File: src/rtl/instr_fetch_unit_pkg.sv
// Shared types and helpers for the instruction fetch front end.
package fetch_pkg;

    localparam int unsigned INSTR_BYTES = 4;

    // One fetched word together with where it came from and whether memory flagged it.
    typedef struct packed {
        logic [0:63] addr;
        logic [0:31] instr;
        logic        err;
    } fetch_entry_t;

    // Word-align an address; in 32-bit mode the upper half is forced to zero as well.
    function automatic logic [0:63] mask_addr(input logic [0:63] addr, input logic mode32);
        logic [0:63] r;
        r = addr;
        r[62:63] = 2'b00;
        if (mode32) begin
            r[0:31] = '0;
        end
        return r;
    endfunction

endpackage

File: src/rtl/instr_fetch_unit_if.sv
// Instruction memory port: valid/ready request channel and in-order response channel.
interface fetch_mem_if;

    logic        req_valid;
    logic        req_ready;
    logic [0:63] req_addr;
    logic        rsp_valid;
    logic [0:31] rsp_data;
    logic        rsp_err;

    modport master (
        output req_valid,
        output req_addr,
        input  req_ready,
        input  rsp_valid,
        input  rsp_data,
        input  rsp_err
    );

    modport slave (
        input  req_valid,
        input  req_addr,
        output req_ready,
        output rsp_valid,
        output rsp_data,
        output rsp_err
    );

endinterface

File: src/rtl/instr_fetch_unit_queue.sv
// Small synchronous FIFO holding fetched words; flush wins over a same-cycle push.
module fetch_queue
    import fetch_pkg::*;
#(
    parameter int DEPTH = 4,
    parameter int CNT_W = $clog2(DEPTH + 1)
) (
    input  logic             i_clk,
    input  logic             i_rst,
    input  logic             push,
    input  fetch_entry_t     push_entry,
    input  logic             pop,
    input  logic             flush,
    output fetch_entry_t     head,
    output logic [CNT_W-1:0] count
);

    localparam int PTR_W = $clog2(DEPTH);

    fetch_entry_t     mem [DEPTH];
    logic [PTR_W-1:0] wr_ptr;
    logic [PTR_W-1:0] rd_ptr;
    logic             do_push;
    logic             do_pop;

    assign do_push = push & ~flush;
    assign do_pop  = pop & ~flush & (count != '0);
    assign head    = mem[rd_ptr];

    // Pointer and occupancy update; flush empties the queue in one cycle.
    always_ff @(posedge i_clk or posedge i_rst) begin
        if (i_rst) begin
            wr_ptr <= '0;
            rd_ptr <= '0;
            count  <= '0;
        end else if (flush) begin
            wr_ptr <= '0;
            rd_ptr <= '0;
            count  <= '0;
        end else begin
            if (do_push) begin
                wr_ptr <= wr_ptr + PTR_W'(1);
            end
            if (do_pop) begin
                rd_ptr <= rd_ptr + PTR_W'(1);
            end
            count <= count + CNT_W'(do_push) - CNT_W'(do_pop);
        end
    end

    // Entry storage; contents need no reset because count gates visibility.
    always_ff @(posedge i_clk) begin
        if (do_push) begin
            mem[wr_ptr] <= push_entry;
        end
    end

    // The request credit limit must make pushing into a full queue impossible.
    always_ff @(posedge i_clk) begin
        if (!i_rst && do_push) begin
            assert (count < CNT_W'(DEPTH));
        end
    end

endmodule

File: src/rtl/instr_fetch_unit.sv
// Fetch stage: prefetches sequential instruction words, queues them and
// refetches from the Branch Facility address whenever it is not sequential.
module instr_fetch_unit
    import fetch_pkg::*;
#(
    parameter int DEPTH = 4,
    parameter int CNT_W = $clog2(DEPTH + 1)
) (
    input  logic        i_clk,
    input  logic        i_rst,
    input  logic        i_32b_mode,
    input  logic [0:63] i_next_instr_addr,
    output logic [0:31] o_instr,
    output logic [0:63] o_instr_addr,
    output logic        o_instr_valid,
    output logic        o_instr_err,
    input  logic        i_instr_ready,
    output logic        o_stall,
    fetch_mem_if.master mem,
    output logic        o_err_misaligned
);

    logic [0:63]      fpc;
    logic [0:63]      rsp_pc;
    logic [CNT_W-1:0] inflight;
    logic [CNT_W-1:0] inflight_next;
    logic [CNT_W-1:0] discard;
    logic [CNT_W-1:0] q_count;
    logic [CNT_W:0]   credit_used;
    logic             active;
    logic             req_fire;
    logic             rsp_keep;
    logic             consume;
    logic             is_seq;
    logic             redirect;
    logic             pop;
    logic             push;
    logic [0:63]      seq_addr;
    logic [0:63]      redirect_addr;
    fetch_entry_t     q_head;
    fetch_entry_t     push_entry;

    // Queued words plus outstanding requests never exceed DEPTH, so every
    // response is guaranteed a slot. active holds requests off during reset.
    assign credit_used   = {1'b0, q_count} + {1'b0, inflight};
    assign mem.req_valid = active & (credit_used < (CNT_W + 1)'(DEPTH));
    assign mem.req_addr  = fpc;
    assign req_fire      = mem.req_valid & mem.req_ready;

    assign o_instr_valid = (q_count != '0);
    assign o_stall       = ~o_instr_valid;
    assign o_instr       = o_instr_valid ? q_head.instr : '0;
    assign o_instr_addr  = o_instr_valid ? q_head.addr : '0;
    assign o_instr_err   = o_instr_valid & q_head.err;

    assign consume       = o_instr_valid & i_instr_ready;
    assign seq_addr      = mask_addr(q_head.addr + 64'(INSTR_BYTES), i_32b_mode);
    assign is_seq        = (i_next_instr_addr == seq_addr);
    assign redirect      = consume & ~is_seq;
    assign pop           = consume & is_seq;
    assign redirect_addr = mask_addr(i_next_instr_addr, i_32b_mode);

    // Responses to requests issued before a redirect are dropped while discard runs down.
    assign rsp_keep      = mem.rsp_valid & (discard == '0);
    assign push          = rsp_keep & ~redirect;
    assign inflight_next = inflight + CNT_W'(req_fire) - CNT_W'(mem.rsp_valid);

    // Assemble the queue entry from the tracked response address and memory data.
    always_comb begin
        push_entry       = '0;
        push_entry.addr  = rsp_pc;
        push_entry.instr = mem.rsp_data;
        push_entry.err   = mem.rsp_err;
    end

    fetch_queue #(
        .DEPTH (DEPTH),
        .CNT_W (CNT_W)
    ) u_queue (
        .i_clk      (i_clk),
        .i_rst      (i_rst),
        .push       (push),
        .push_entry (push_entry),
        .pop        (pop),
        .flush      (redirect),
        .head       (q_head),
        .count      (q_count)
    );

    // Fetch PC and response PC: step by one word, or jump together on redirect.
    always_ff @(posedge i_clk or posedge i_rst) begin
        if (i_rst) begin
            fpc    <= '0;
            rsp_pc <= '0;
        end else if (redirect) begin
            fpc    <= redirect_addr;
            rsp_pc <= redirect_addr;
        end else begin
            if (req_fire) begin
                fpc <= mask_addr(fpc + 64'(INSTR_BYTES), i_32b_mode);
            end
            if (rsp_keep) begin
                rsp_pc <= mask_addr(rsp_pc + 64'(INSTR_BYTES), i_32b_mode);
            end
        end
    end

    // Outstanding-request count; on redirect everything still in flight becomes stale.
    always_ff @(posedge i_clk or posedge i_rst) begin
        if (i_rst) begin
            inflight <= '0;
            discard  <= '0;
        end else begin
            inflight <= inflight_next;
            if (redirect) begin
                discard <= inflight_next;
            end else if (mem.rsp_valid && (discard != '0)) begin
                discard <= discard - CNT_W'(1);
            end
        end
    end

    // Misaligned-target pulse and the post-reset request enable.
    always_ff @(posedge i_clk or posedge i_rst) begin
        if (i_rst) begin
            o_err_misaligned <= 1'b0;
            active           <= 1'b0;
        end else begin
            o_err_misaligned <= redirect & (i_next_instr_addr[62:63] != 2'b00);
            active           <= 1'b1;
        end
    end

endmodule

File: src/flat_wrapper.sv
// flat-port wrapper written by rule: the top's interface ports become plain ports
module instr_fetch_unit_flat import fetch_pkg::*;
#(
    parameter int DEPTH = 4,
    parameter int CNT_W = $clog2(DEPTH + 1)
)
  (i_clk, i_rst, i_32b_mode, i_next_instr_addr, o_instr, o_instr_addr, o_instr_valid, o_instr_err, i_instr_ready, o_stall, o_err_misaligned, mem_req_valid, mem_req_addr, mem_req_ready, mem_rsp_valid, mem_rsp_data, mem_rsp_err);
  fetch_mem_if mem_i ();
  input  logic i_clk;
  input  logic i_rst;
  input  logic i_32b_mode;
  input  logic [0:63] i_next_instr_addr;
  output logic [0:31] o_instr;
  output logic [0:63] o_instr_addr;
  output logic o_instr_valid;
  output logic o_instr_err;
  input  logic i_instr_ready;
  output logic o_stall;
  output logic o_err_misaligned;
  output wire logic [$bits(mem_i.req_valid)-1:0] mem_req_valid;
  output wire logic [$bits(mem_i.req_addr)-1:0] mem_req_addr;
  input wire logic [$bits(mem_i.req_ready)-1:0] mem_req_ready;
  input wire logic [$bits(mem_i.rsp_valid)-1:0] mem_rsp_valid;
  input wire logic [$bits(mem_i.rsp_data)-1:0] mem_rsp_data;
  input wire logic [$bits(mem_i.rsp_err)-1:0] mem_rsp_err;
  assign mem_req_valid = mem_i.req_valid;
  assign mem_req_addr = mem_i.req_addr;
  assign mem_i.req_ready = mem_req_ready;
  assign mem_i.rsp_valid = mem_rsp_valid;
  assign mem_i.rsp_data = mem_rsp_data;
  assign mem_i.rsp_err = mem_rsp_err;
  instr_fetch_unit #(.DEPTH(DEPTH), .CNT_W(CNT_W)) u_core (.i_clk(i_clk), .i_rst(i_rst), .i_32b_mode(i_32b_mode), .i_next_instr_addr(i_next_instr_addr), .o_instr(o_instr), .o_instr_addr(o_instr_addr), .o_instr_valid(o_instr_valid), .o_instr_err(o_instr_err), .i_instr_ready(i_instr_ready), .o_stall(o_stall), .mem(mem_i), .o_err_misaligned(o_err_misaligned));
endmodule
File: config.mk
export PLATFORM = asap7
export DESIGN_NAME = instr_fetch_unit_flat
export DESIGN_NICKNAME = d
export VERILOG_FILES = /design/src/rtl/instr_fetch_unit_pkg.sv /design/src/rtl/instr_fetch_unit_if.sv /design/src/rtl/instr_fetch_unit_queue.sv /design/src/rtl/instr_fetch_unit.sv /design/src/flat_wrapper.sv
export SDC_FILE = /design/constraint.sdc
export NUM_CORES = 1
export LEC_CHECK = 0
export ABC_AREA = 1
export BUFFER_PORTS_ARGS = -buffer_cell BUFx4_ASAP7_75t_R
export CAP_MARGIN = 5
export CORE_ASPECT_RATIO = 1.25
export CORE_MARGIN = 2.5
export CORE_UTILIZATION = 28
export CORNER = TC
export DETAILED_ROUTE_END_ITERATION = 10
export GPL_TIMING_DRIVEN = 0
export SYNTH_ARGS = -nofsm -noshare
export SYNTH_HDL_FRONTEND = slang
export SYNTH_HIERARCHICAL = 1
export SYNTH_MINIMUM_KEEP_SIZE = 0
export SYNTH_SLANG_ARGS = --single-unit
File: constraint.sdc
# times in ps, capacitances in fF
create_clock -name i_clk -period 770 [get_ports i_clk]
set_input_delay 0 -clock i_clk [delete_from_list [all_inputs] [get_ports i_clk]]
set_output_delay 0 -clock i_clk [all_outputs]
set_load 5 [all_outputs]
==> run_summary.xml, run 1 <==
<?xml version="1.0" encoding="UTF-8"?>
<metrics>
  <group name="finish">
    <metric name="instances_no_fill" unit="">5503</metric>
    <metric name="layout.filler_cells" unit="">8514</metric>
    <metric name="final_design_area_no_fill" unit="um^2">630</metric>
    <metric name="layout-area-overhead-vs-synth" unit="%">26.1</metric>
    <metric name="num_antenna_cells" unit="">0</metric>
    <metric name="nets_final" unit="">5149</metric>
    <metric name="drive_gt1_frac" unit="">0.327</metric>
  </group>
  <group name="timing">
    <metric name="worst_slew_margin_rel" unit="">0.472</metric>
    <metric name="worst_slack" unit="ps">-40.1</metric>
    <metric name="max_freq" unit="MHz">1230</metric>
    <metric name="fin_crit" unit="ps">810</metric>
    <metric name="worst_clock_skew" unit="ps">14.9</metric>
    <metric name="finalHoldWorstSlack" unit="ps">12.2</metric>
    <metric name="finalCritPeriodShare" unit="">1.05</metric>
    <metric name="finalSetupViolCount" unit="">403</metric>
    <metric name="fin_hold_viols" unit="">0</metric>
    <metric name="tightest_slew" unit="ps">169</metric>
    <metric name="rsz0062_at_grt" unit="">yes</metric>
    <metric name="slew_violations" unit="">0</metric>
  </group>
  <group name="route">
    <metric name="route.layer.m2.wl" unit="um">6070</metric>
    <metric name="detailroute.via_count" unit="">39200</metric>
    <metric name="drt_iter0_markers" unit="">634</metric>
    <metric name="wl_m4" unit="um">1210</metric>
    <metric name="finalWirelength" unit="um">16200</metric>
    <metric name="detailed_routing_iteration_count_for_the_pre_antenna_repair_pass" unit="">4</metric>
    <metric name="drtAntennaViolNets" unit="">0</metric>
    <metric name="detail_route.drc_violations" unit="">0</metric>
    <metric name="avgRoutedWirePerCell" unit="um">2.94</metric>
    <metric name="m3RoutedLength" unit="um">8430</metric>
    <metric name="vias_per_cell" unit="">7.12</metric>
    <metric name="highest-signal-layer" unit="">M5</metric>
  </group>
  <group name="place">
    <metric name="port-buffer-count" unit="">264</metric>
    <metric name="placed_instance_count" unit="">4916</metric>
    <metric name="dp_hpwl" unit="um">12400</metric>
    <metric name="placedInstanceArea" unit="um^2">547</metric>
    <metric name="place.gp.congestion" unit="">0.594</metric>
    <metric name="dpl_worst_slack" unit="ps">-172</metric>
  </group>
  <group name="clock_tree">
    <metric name="cts_tree" unit="">done</metric>
    <metric name="num_cts_buffers" unit="">31</metric>
    <metric name="cts.clk_slew.worst_paths" unit="ps">19</metric>
    <metric name="ctsHtreeMaxLevel" unit="">1</metric>
    <metric name="clock-root-buffer" unit="">BUFx16f_ASAP7_75t_R</metric>
    <metric name="cts.path.max_buffers" unit="">3</metric>
    <metric name="clk-insertion-delay-late" unit="ps">95</metric>
    <metric name="cts_sinks" unit="">527</metric>
  </group>
  <group name="global_route">
    <metric name="first_global_vias" unit="">35500</metric>
    <metric name="maximum_number_of_pins_on_one_net_before_global_route_repair" unit="">51</metric>
    <metric name="gr-usage-all-layers" unit="">0.0825</metric>
    <metric name="grt_first_pass_wirelength" unit="um">22600</metric>
    <metric name="grt.overflow.total" unit="">0</metric>
  </group>
  <group name="critical_path">
    <metric name="crit_type" unit="">reg2reg</metric>
    <metric name="most_repeated_library_cell_on_the_critical_path" unit="">BUFx6f_ASAP7_75t_R</metric>
    <metric name="cp-end-kind" unit="">register</metric>
    <metric name="worst_stage_delay_on_the_critical_path" unit="ps">60</metric>
    <metric name="critical_path.max_fanout" unit="">7</metric>
    <metric name="timing.critical_path.arrival" unit="ps">884</metric>
    <metric name="worst-endpoint-required" unit="ps">844</metric>
    <metric name="critical_path.slowest_cell" unit="">DFFASRHQNx1_ASAP7_75t_R</metric>
    <metric name="worstSetupStartpointType" unit="">register</metric>
  </group>
  <group name="synthesis">
    <metric name="mappedNetlistArea" unit="um^2">500</metric>
    <metric name="portion_of_synthesized_cell_area_occupied_by_the_leading_cell_type" unit="">0.226</metric>
    <metric name="postSynth.asyncResetShare" unit="">0.264</metric>
    <metric name="synth.top_cells.by_count" unit="">AO21x1_ASAP7_75t_R (833), NOR2x1_ASAP7_75t_R (752), NAND2x1_ASAP7_75t_R (482)</metric>
    <metric name="synth_largest_area_cell" unit="">DFFHQNx1_ASAP7_75t_R</metric>
    <metric name="leading_cell_types_by_total_area_after_synthesis" unit="">DFFHQNx1_ASAP7_75t_R (23%), AO21x1_ASAP7_75t_R (15%), NOR2x1_ASAP7_75t_R (13%)</metric>
    <metric name="ys_seq_elements" unit="">527</metric>
    <metric name="yosysWarningCount" unit="">34</metric>
    <metric name="synth_sequential_area_ratio" unit="">0.332</metric>
    <metric name="synth_cell_types" unit="">41</metric>
    <metric name="post-synth-top-count-cell" unit="">AO21x1_ASAP7_75t_R</metric>
    <metric name="synth_area_per_cell" unit="um^2">0.123</metric>
    <metric name="postSynth.topFlopCell" unit="">DFFHQNx1_ASAP7_75t_R</metric>
    <metric name="post_synth_inst_count" unit="">4067</metric>
  </group>
  <group name="power">
    <metric name="power_density" unit="mW/mm^2">9100</metric>
    <metric name="maximum_vdd_drop" unit="uV">3990</metric>
    <metric name="power" unit="mW">5.73</metric>
    <metric name="total_leakage_power" unit="nW">569</metric>
  </group>
  <group name="floorplanning">
    <metric name="area_enclosed_by_the_die_boundary" unit="mm^2">0.00223</metric>
    <metric name="initial_core_util" unit="">0.282</metric>
    <metric name="chipWidth" unit="um">42.8</metric>
    <metric name="placementRows" unit="">174</metric>
    <metric name="die_h" unit="um">52.2</metric>
    <metric name="placeableCoreArea" unit="mm^2">0.00177</metric>
    <metric name="ioPinCount" unit="">268</metric>
  </group>
  <group name="run">
    <metric name="max-cap-violations" unit="">0</metric>
  </group>
  <group name="outcome">
    <metric name="status" unit="">complete, but fails checks</metric>
    <metric name="violations" unit="">negative setup slack</metric>
  </group>
  <group name="worst_hold_path">
    <metric name="min-delay-path-class" unit="">in2reg</metric>
  </group>
</metrics>
## logic make-up after synthesis
logic type / share of synthesized area
flops: 0.332
compound gates: 0.207
buf+inv: 0.0741
other cells: 0.000263
simple gates: 0.339
fa+ha+maj: 0.00108
xor+xnor: 0.0472
## where the power goes
part,switching (mW),leakage (nW),internal [mW],total [mW]
Combinational,1.70,433,1.43,3.13
Clock,0.321,25.8,0.437,0.758
Sequential,0.315,111,1.53,1.84
Total,2.33,569,3.40,5.73
## placed cells by master, fill, tap and decap left out, types with 114 or more instances in the layout
cell type	Yosys	final
XOR2x2_ASAP7_75t_R	114	114
AOI21x1_ASAP7_75t_R	133	133
INVx1_ASAP7_75t_R	297	294
AND2x2_ASAP7_75t_R	149	149
BUFx4_ASAP7_75t_R	1	268
DFFHQNx1_ASAP7_75t_R	388	388
NAND2x1_ASAP7_75t_R	482	398
NOR2x1_ASAP7_75t_R	752	638
NOR2x2_ASAP7_75t_R	11	125
TIEHIx1_ASAP7_75t_R	2	140
AO21x1_ASAP7_75t_R	833	833
BUFx2_ASAP7_75t_R	124	456
BUFx3_ASAP7_75t_R	58	138
DFFASRHQNx1_ASAP7_75t_R	139	139
## timing repair
action,in CTS,in global routing
endpoints found under the setup margin,522,421
gates resized for setup,247,214
hold buffers,368,0
pin swaps,81,55
endpoints found under the hold margin,318,0
gates cloned,16,15
setup buffers,79,63
## final cells by class
class                           instances  area [um^2]  area share
Multi-Input combinational cell       3003          309       0.491
Inverter                              300         13.3      0.0212
Tap cell                              436         12.7      0.0202
Timing Repair Buffer                  806         76.6       0.122
Buffer                                225         28.7      0.0455
Clock buffer                           38         14.5      0.0231
Tie cell                              150         6.56      0.0104
Clock inverter                         18         2.60     0.00412
Sequential cell                       527          166       0.263
## per-stage QoR
step | setup TNS [ps] | utilization
after floorplan | 0 | -
after CTS | -9747 | 0.345
after detailed placement | -60585 | 0.308
after global placement | -61371 | 0.308
final | -9109 | 0.355
after global routing | -21530 | 0.355
## path summary, 6_finish.rpt
path,to,startpoint,cells after the start,slack [ps]
setup reg to reg,u_core/u_queue/mem[0][19]$_DFFE_PP_,u_core/u_queue/rd_ptr[0]$_DFFE_PP0P_,34,-40
setup / recovery,u_core/u_queue/mem[0][19]$_DFFE_PP_,u_core/u_queue/rd_ptr[0]$_DFFE_PP0P_,34,-40
hold / removal,u_core/inflight[1]$_DFF_PP0_,mem_req_ready,6,12
max in group asynchronous,u_core/mem.req_addr[47]$_DFFE_PP0P_,i_rst,8,572
hold reg to reg,u_core/mem.req_addr[52]$_DFFE_PP0P_,u_core/mem.req_addr[52]$_DFFE_PP0P_,1,57
min in group asynchronous,u_core/u_queue/wr_ptr[1]$_DFFE_PP0P_,i_rst,7,17
## state kept, by name (all words and copies together) (netlist names)
| name | count |
|---|---|
| u_core/u_queue/mem | 388 |
| u_core/mem.req_addr | 62 |
| u_core/rsp_pc | 62 |
| u_core/discard | 3 |
| u_core/inflight | 3 |
| u_core/u_queue/count | 3 |
| u_core/u_queue/rd_ptr | 2 |
| u_core/u_queue/wr_ptr | 2 |
| u_core/active | 1 |
| u_core/o_err_misaligned | 1 |
## critical path: cells and delay by family (launching register included)
kind	cells	cell delay [ps]
xor gates and xnor gates	1	32
DFF	1	60
buffers and inverters	12	255
and+or+nand+nor	17	329
AOI/OAI and AO/OA	4	85
## metal layers
metal / vias up / global-route usage
M3: 2012 / 0.183
M2: 21900 / 0.181
M7: - / 0
M5: 0 / 0.0158
M4: 264 / 0.0155
M6: 0 / 0
M1: 15000 / -
Note: power is estimated with default switching activity, not from simulation.
==> run 2: changes to the inputs <==
- CORE_MARGIN: 2.5 -> 0.5
==> run_summary.xml, run 2 (synthesis results as in run 1) <==
<?xml version="1.0" encoding="UTF-8"?>
<metrics>
  <group name="route">
    <metric name="drt_iter0_markers" unit="">688</metric>
    <metric name="detail_route.drc_violations" unit="">0</metric>
    <metric name="avgRoutedWirePerCell" unit="um">2.93</metric>
    <metric name="m3RoutedLength" unit="um">7850</metric>
    <metric name="drtAntennaViolNets" unit="">0</metric>
    <metric name="finalWirelength" unit="um">15800</metric>
    <metric name="route.layer.m2.wl" unit="um">6230</metric>
    <metric name="detailroute.via_count" unit="">39500</metric>
    <metric name="wl_m4" unit="um">1420</metric>
    <metric name="vias_per_cell" unit="">7.33</metric>
    <metric name="detailed_routing_iteration_count_for_the_pre_antenna_repair_pass" unit="">4</metric>
  </group>
  <group name="critical_path">
    <metric name="critical_path.slowest_cell" unit="">DFFASRHQNx1_ASAP7_75t_R</metric>
    <metric name="worstSetupStartpointType" unit="">register</metric>
    <metric name="crit_type" unit="">reg2reg</metric>
    <metric name="most_repeated_library_cell_on_the_critical_path" unit="">BUFx12f_ASAP7_75t_R</metric>
    <metric name="timing.critical_path.arrival" unit="ps">893</metric>
    <metric name="critical_path.max_fanout" unit="">12</metric>
    <metric name="worst-endpoint-required" unit="ps">838</metric>
    <metric name="worst_stage_delay_on_the_critical_path" unit="ps">61</metric>
    <metric name="cp-end-kind" unit="">register</metric>
  </group>
  <group name="finish">
    <metric name="register_with_the_most_flip_flops" unit="">u_core/u_queue/mem</metric>
    <metric name="largest_reg_flops" unit="">388</metric>
    <metric name="instances_no_fill" unit="">5390</metric>
    <metric name="nets_final" unit="">5034</metric>
    <metric name="final_cell_mix" unit="">AO21x1_ASAP7_75t_R (833), NOR2x1_ASAP7_75t_R (724), BUFx2_ASAP7_75t_R (420), NAND2x1_ASAP7_75t_R (397), DFFHQNx1_ASAP7_75t_R (388)</metric>
    <metric name="drive_gt1_frac" unit="">0.295</metric>
    <metric name="mostFrequentLayoutCell" unit="">AO21x1_ASAP7_75t_R</metric>
    <metric name="num_antenna_cells" unit="">0</metric>
    <metric name="layout-area-overhead-vs-synth" unit="%">21.6</metric>
    <metric name="final_design_area_no_fill" unit="um^2">608</metric>
    <metric name="final_core_util" unit="">0.343</metric>
  </group>
  <group name="global_route">
    <metric name="grt.overflow.total" unit="">0</metric>
    <metric name="maximum_number_of_pins_on_one_net_before_global_route_repair" unit="">52</metric>
    <metric name="first_global_vias" unit="">35000</metric>
    <metric name="gr-usage-all-layers" unit="">0.0978</metric>
    <metric name="grt_first_pass_wirelength" unit="um">22200</metric>
  </group>
  <group name="place">
    <metric name="placedInstanceArea" unit="um^2">547</metric>
    <metric name="place.gp.congestion" unit="">0.587</metric>
    <metric name="port-buffer-count" unit="">264</metric>
    <metric name="placed_instance_count" unit="">4916</metric>
    <metric name="dp_hpwl" unit="um">12000</metric>
  </group>
  <group name="timing">
    <metric name="rsz0062_at_grt" unit="">yes</metric>
    <metric name="slew_violations" unit="">0</metric>
    <metric name="max_freq" unit="MHz">1210</metric>
    <metric name="final.setup.tns" unit="ps">-12872</metric>
    <metric name="tightest_slew" unit="ps">194</metric>
    <metric name="fin_crit" unit="ps">825</metric>
    <metric name="fin_hold_viols" unit="">0</metric>
    <metric name="worst_slack" unit="ps">-55.0</metric>
    <metric name="finalCritPeriodShare" unit="">1.07</metric>
    <metric name="finalHoldWorstSlack" unit="ps">12.8</metric>
    <metric name="finalSetupViolCount" unit="">391</metric>
    <metric name="worst_clock_skew" unit="ps">11.6</metric>
    <metric name="worst_slew_margin_rel" unit="">0.395</metric>
  </group>
  <group name="power">
    <metric name="total_leakage_power" unit="nW">519</metric>
    <metric name="power_density" unit="mW/mm^2">9310</metric>
    <metric name="maximum_vdd_drop" unit="uV">5850</metric>
  </group>
  <group name="floorplanning">
    <metric name="placeableCoreArea" unit="mm^2">0.00177</metric>
    <metric name="placementRows" unit="">174</metric>
    <metric name="area_enclosed_by_the_die_boundary" unit="mm^2">0.00187</metric>
    <metric name="initial_core_util" unit="">0.282</metric>
    <metric name="chipWidth" unit="um">38.8</metric>
    <metric name="die_h" unit="um">48.2</metric>
    <metric name="ioPinCount" unit="">268</metric>
  </group>
  <group name="clock_tree">
    <metric name="cts_tree" unit="">done</metric>
    <metric name="clock-root-buffer" unit="">BUFx16f_ASAP7_75t_R</metric>
    <metric name="cts.path.max_buffers" unit="">3</metric>
    <metric name="ctsHtreeMaxLevel" unit="">2</metric>
    <metric name="clk-insertion-delay-late" unit="ps">88</metric>
    <metric name="num_cts_buffers" unit="">34</metric>
    <metric name="cts_sinks" unit="">527</metric>
    <metric name="cts.clk_slew.worst_paths" unit="ps">18</metric>
  </group>
  <group name="worst_hold_path">
    <metric name="min-delay-path-class" unit="">in2reg</metric>
  </group>
  <group name="run">
    <metric name="max-cap-violations" unit="">0</metric>
  </group>
  <group name="outcome">
    <metric name="violations" unit="">negative setup slack</metric>
    <metric name="status" unit="">complete, but fails checks</metric>
  </group>
</metrics>
-- run 2: cell types whose count changed in the layout (fill, tap and decap cells not counted), sizes merged --
| cell | previous run | this run |
|---|---|---|
| BUF | 1069 | 955 |
| CKINVDC | 4 | 5 |
-- run 2: layout make-up --
cell class,count,area (um^2)
Clock buffer,42,15.1
Tie cell,150,6.56
Inverter,300,13.4
Tap cell,436,12.7
Buffer,231,26.5
Clock inverter,19,3.09
Sequential cell,527,166
Multi-Input combinational cell,3003,304
Fill cell,8541,1160
Timing Repair Buffer,682,60.7
-- run 2: final timing paths --
kind / start / to / slack (ps) / cells after the start
setup / recovery: u_core/u_queue/rd_ptr[0]$_DFFE_PP0P_ / u_core/u_queue/mem[2][41]$_DFFE_PP_ / -55 / 31
hold reg to reg: u_core/mem.req_addr[52]$_DFFE_PP0P_ / u_core/mem.req_addr[52]$_DFFE_PP0P_ / 57 / 1
setup reg to reg: u_core/u_queue/rd_ptr[0]$_DFFE_PP0P_ / u_core/u_queue/mem[2][41]$_DFFE_PP_ / -55 / 31
max in group asynchronous: i_rst / u_core/mem.req_addr[44]$_DFFE_PP0P_ / 642 / 7
min in group asynchronous: i_rst / u_core/u_queue/count[1]$_DFF_PP0_ / 16 / 6
hold / removal: i_next_instr_addr[58] / u_core/rsp_pc[58]$_DFFE_PP0P_ / 13 / 6
-- run 2: per-stage QoR --
stage | setup slack [ps] | total power, mW
after global placement | -190 | 4.72
after floorplan | 1.78 | 4.10
final | -55.0 | 5.65
after global routing | -74.2 | 5.82
after CTS | -39.0 | 5.63
after detailed placement | -191 | 4.73
-- run 2: layer usage --
layer,global-route usage,vias up,part of all wire
M2,0.234,22200,0.39
M5,0.0135,2,0.019
M3,0.205,2309,0.50
M1,-,14800,-
M6,0,0,0
M4,0.0202,214,0.090
M7,0,-,0
-- run 2: critical path, delay by kind of cell, from the launching register on --
family	cells	cell delay [ps]
and+or+nand+nor	15	313
AOI/OAI and AO/OA	5	97
DFF	1	61
xor gates and xnor gates	1	36
buffers and inverters	10	239
-- run 2: timing repair --
action / CTS / global route
setup endpoints to repair: 523 / 414
pin swaps: 64 / 34
gates cloned: 1 / 4
resized for setup: 165 / 57
endpoints found under the hold margin: 347 / 0
hold buffers: 327 / 0
setup buffers: 61 / 23
-- run 2: where the power goes --
group          leakage, nW  switching [mW]  total [mW]  internal [mW]
Sequential             111           0.292        1.82           1.53
Combinational          382            1.69        3.05           1.35
Clock                 26.9           0.334       0.788          0.454
Total                  519            2.32        5.65           3.33
==> run 3: changes to the inputs <==
- CORE_UTILIZATION: 28 -> 45
- GPL_TIMING_DRIVEN: 0 -> unset
- PLACE_DENSITY: unset -> 0.67
==> run_summary.xml, run 3 (synthesis results as in run 1) <==
<?xml version="1.0" encoding="UTF-8"?>
<metrics>
  <group name="finish">
    <metric name="layout-area-overhead-vs-synth" unit="%">27.1</metric>
    <metric name="layout.filler_cells" unit="">5545</metric>
    <metric name="drive_gt1_frac" unit="">0.351</metric>
    <metric name="register_with_the_most_flip_flops" unit="">u_core/u_queue/mem</metric>
    <metric name="num_antenna_cells" unit="">0</metric>
    <metric name="mostFrequentLayoutCell" unit="">AO21x1_ASAP7_75t_R</metric>
    <metric name="final_cell_mix" unit="">AO21x1_ASAP7_75t_R (833), NOR2x1_ASAP7_75t_R (638), BUFx2_ASAP7_75t_R (458), NAND2x1_ASAP7_75t_R (412), DFFHQNx1_ASAP7_75t_R (388)</metric>
    <metric name="instances_no_fill" unit="">5581</metric>
    <metric name="nets_final" unit="">5320</metric>
    <metric name="largest_reg_flops" unit="">388</metric>
  </group>
  <group name="clock_tree">
    <metric name="cts_sinks" unit="">527</metric>
    <metric name="clk-insertion-delay-late" unit="ps">111</metric>
    <metric name="cts_tree" unit="">done</metric>
    <metric name="cts.path.max_buffers" unit="">3</metric>
    <metric name="cts.clk_slew.worst_paths" unit="ps">22</metric>
    <metric name="clock-root-buffer" unit="">BUFx8_ASAP7_75t_R</metric>
    <metric name="num_cts_buffers" unit="">29</metric>
    <metric name="ctsHtreeMaxLevel" unit="">1</metric>
  </group>
  <group name="timing">
    <metric name="slew_violations" unit="">30</metric>
    <metric name="max_freq" unit="MHz">1280</metric>
    <metric name="fin_crit" unit="ps">780</metric>
    <metric name="worst_slack" unit="ps">-10.2</metric>
    <metric name="worst_slew_margin_rel" unit="">-0.162</metric>
    <metric name="tightest_slew" unit="ps">372</metric>
    <metric name="finalCritPeriodShare" unit="">1.01</metric>
    <metric name="fin_hold_viols" unit="">0</metric>
    <metric name="finalSetupViolCount" unit="">98</metric>
    <metric name="worst_clock_skew" unit="ps">18.5</metric>
    <metric name="rsz0062_at_grt" unit="">yes</metric>
  </group>
  <group name="critical_path">
    <metric name="crit_type" unit="">reg2reg</metric>
    <metric name="worst_stage_delay_on_the_critical_path" unit="ps">73</metric>
    <metric name="critical_path.max_fanout" unit="">35</metric>
    <metric name="rr_startpoint" unit="">u_core/u_queue/rd_ptr[1]$_DFFE_PP0P_</metric>
    <metric name="timing.critical_path.arrival" unit="ps">866</metric>
    <metric name="reg2regPathDepth" unit="">30</metric>
    <metric name="cp-end-kind" unit="">register</metric>
    <metric name="critPathLaunch" unit="">u_core/u_queue/rd_ptr[1]$_DFFE_PP0P_</metric>
    <metric name="ff2ff_setup_slack" unit="ps">-10</metric>
    <metric name="worst-endpoint-required" unit="ps">856</metric>
    <metric name="worstSetupStartpointType" unit="">register</metric>
    <metric name="worst_r2r_endpoint" unit="">u_core/u_queue/mem[0][83]$_DFFE_PP_</metric>
    <metric name="critical_path.slowest_cell" unit="">DFFASRHQNx1_ASAP7_75t_R</metric>
    <metric name="critPathCapture" unit="">u_core/u_queue/mem[0][83]$_DFFE_PP_</metric>
  </group>
  <group name="global_route">
    <metric name="first_global_vias" unit="">35100</metric>
    <metric name="grt_first_pass_wirelength" unit="um">19700</metric>
    <metric name="grt.overflow.total" unit="">0</metric>
    <metric name="gr-usage-all-layers" unit="">0.131</metric>
    <metric name="maximum_number_of_pins_on_one_net_before_global_route_repair" unit="">100</metric>
  </group>
  <group name="place">
    <metric name="place.gp.congestion" unit="">0.590</metric>
    <metric name="placed_instance_count" unit="">4983</metric>
    <metric name="port-buffer-count" unit="">265</metric>
    <metric name="dp_hpwl" unit="um">9760</metric>
  </group>
  <group name="route">
    <metric name="vias_per_cell" unit="">7.08</metric>
    <metric name="detail_route.drc_violations" unit="">0</metric>
    <metric name="drt_iter0_markers" unit="">759</metric>
    <metric name="avgRoutedWirePerCell" unit="um">2.45</metric>
    <metric name="drtAntennaViolNets" unit="">0</metric>
    <metric name="detailroute.via_count" unit="">39500</metric>
    <metric name="m3RoutedLength" unit="um">7060</metric>
    <metric name="route.layer.m2.wl" unit="um">5110</metric>
    <metric name="finalWirelength" unit="um">13700</metric>
    <metric name="detailed_routing_iteration_count_for_the_pre_antenna_repair_pass" unit="">4</metric>
    <metric name="wl_m4" unit="um">1220</metric>
  </group>
  <group name="floorplanning">
    <metric name="initial_core_util" unit="">0.454</metric>
    <metric name="die_h" unit="um">38.3</metric>
    <metric name="area_enclosed_by_the_die_boundary" unit="mm^2">0.00118</metric>
    <metric name="placementRows" unit="">137</metric>
    <metric name="placeableCoreArea" unit="mm^2">0.00110</metric>
    <metric name="chipWidth" unit="um">30.8</metric>
    <metric name="ioPinCount" unit="">268</metric>
  </group>
  <group name="worst_hold_path">
    <metric name="min-delay-path-class" unit="">in2async</metric>
  </group>
  <group name="power">
    <metric name="switchingPower" unit="mW">2.33</metric>
    <metric name="p_comb_frac" unit="">0.565</metric>
    <metric name="share_seq_of_total_power" unit="">0.323</metric>
    <metric name="pwr-share-clk" unit="">0.111</metric>
    <metric name="fraction_of_power_spent_switching_nets" unit="">0.407</metric>
    <metric name="design_internal_power" unit="mW">3.39</metric>
    <metric name="power_density" unit="mW/mm^2">9000</metric>
    <metric name="power" unit="mW">5.72</metric>
    <metric name="maximum_vdd_drop" unit="uV">4710</metric>
    <metric name="total_leakage_power" unit="nW">567</metric>
  </group>
  <group name="outcome">
    <metric name="violations" unit="">max-slew violations, negative setup slack</metric>
    <metric name="status" unit="">complete, but fails checks</metric>
  </group>
  <group name="run">
    <metric name="max-cap-violations" unit="">0</metric>
  </group>
</metrics>
==> run 3: metrics by stage <==
| step | cell area (um^2) | TNS, ps | util | hold slack [ps] | setup slack, ps |
|---|---|---|---|---|---|
| 6_report | 635 | -285 | 0.577 | 2.40 | -10.2 |
| 5_1_grt | 635 | -3655 | 0.577 | 0.236 | -30.6 |
| 4_1_cts | 612 | 0 | 0.556 | 0.0262 | 0.223 |
| 3_5_place_dp | 560 | -1767 | 0.509 | 35.6 | -32.7 |
| 3_3_place_gp | 560 | -798 | 0.509 | 35.5 | -23.0 |
| 2_1_floorplan | 506 | 0 | - | -6.42 | 1.78 |
==> run 3: final cells by class <==
type	count	area, um^2	area share
multi-input cells	3003	311	0.489
flip-flops and latches	527	166	0.261
repair buffers	1203	115	0.180
inverters	300	13.4	0.0211
repair inverters	1	0.102	0.000161
well taps	343	10.0	0.0157
tie cells	150	6.56	0.0103
clock buffers	38	11.1	0.0174
clock inverters	16	3.09	0.00487
==> run 3: worst min path at each step <==
stage | to | cells past startpoint | slack [ps]
floorplan | u_core/u_queue/count[0]$_DFF_PP0_ | 1 | -6
global placement | u_core/u_queue/mem[0][2]$_DFFE_PP_ | 2 | 36
detailed placement | u_core/u_queue/mem[0][25]$_DFFE_PP_ | 2 | 36
CTS | u_core/u_queue/mem[0][15]$_DFFE_PP_ | 7 | 0.03
global route | u_core/rsp_pc[33]$_DFFE_PP0P_ | 8 | 0.2
finish | u_core/rsp_pc[0]$_DFFE_PP0P_ | 6 | 2
==> run 3: power by group through the flow <==
stage	combinational, mW	clock (mW)	sequential [mW]
after floorplan	2.29	0	1.82
after global placement	2.93	0	1.85
after detailed placement	2.95	0	1.85
after CTS	3.06	0.641	1.82
after global routing	3.35	0.664	1.87
final	3.23	0.637	1.85
==> run 3: metal layers <==
layer / GRT usage / vias up / share of wire
M1: - / 15300 / -
M2: 0.311 / 21700 / 0.37
M3: 0.281 / 2248 / 0.52
M4: 0.0200 / 222 / 0.089
M5: 0.0199 / 0 / 0.021
M6: 0 / 0 / 0
M7: 0 / - / 0
==> run 3: timing repair <==
item / in CTS / in global routing
setup buffers: 13 / 45
hold buffers: 455 / 0
pin swaps: 60 / 95
setup endpoints to repair: 229 / 449
cloned: 0 / 31
hold endpoints to repair: 332 / 0
gates resized for setup: 61 / 239
==> run 3: worst max-delay path: cells and delay by family (launching register included) <==
family | cells | cell delay (ps)
AND/OR/NAND/NOR | 16 | 288
XOR/XNOR | 1 | 27
AO/OA/AOI/OAI | 5 | 94
buffers and inverters | 8 | 230
flip-flops | 1 | 73
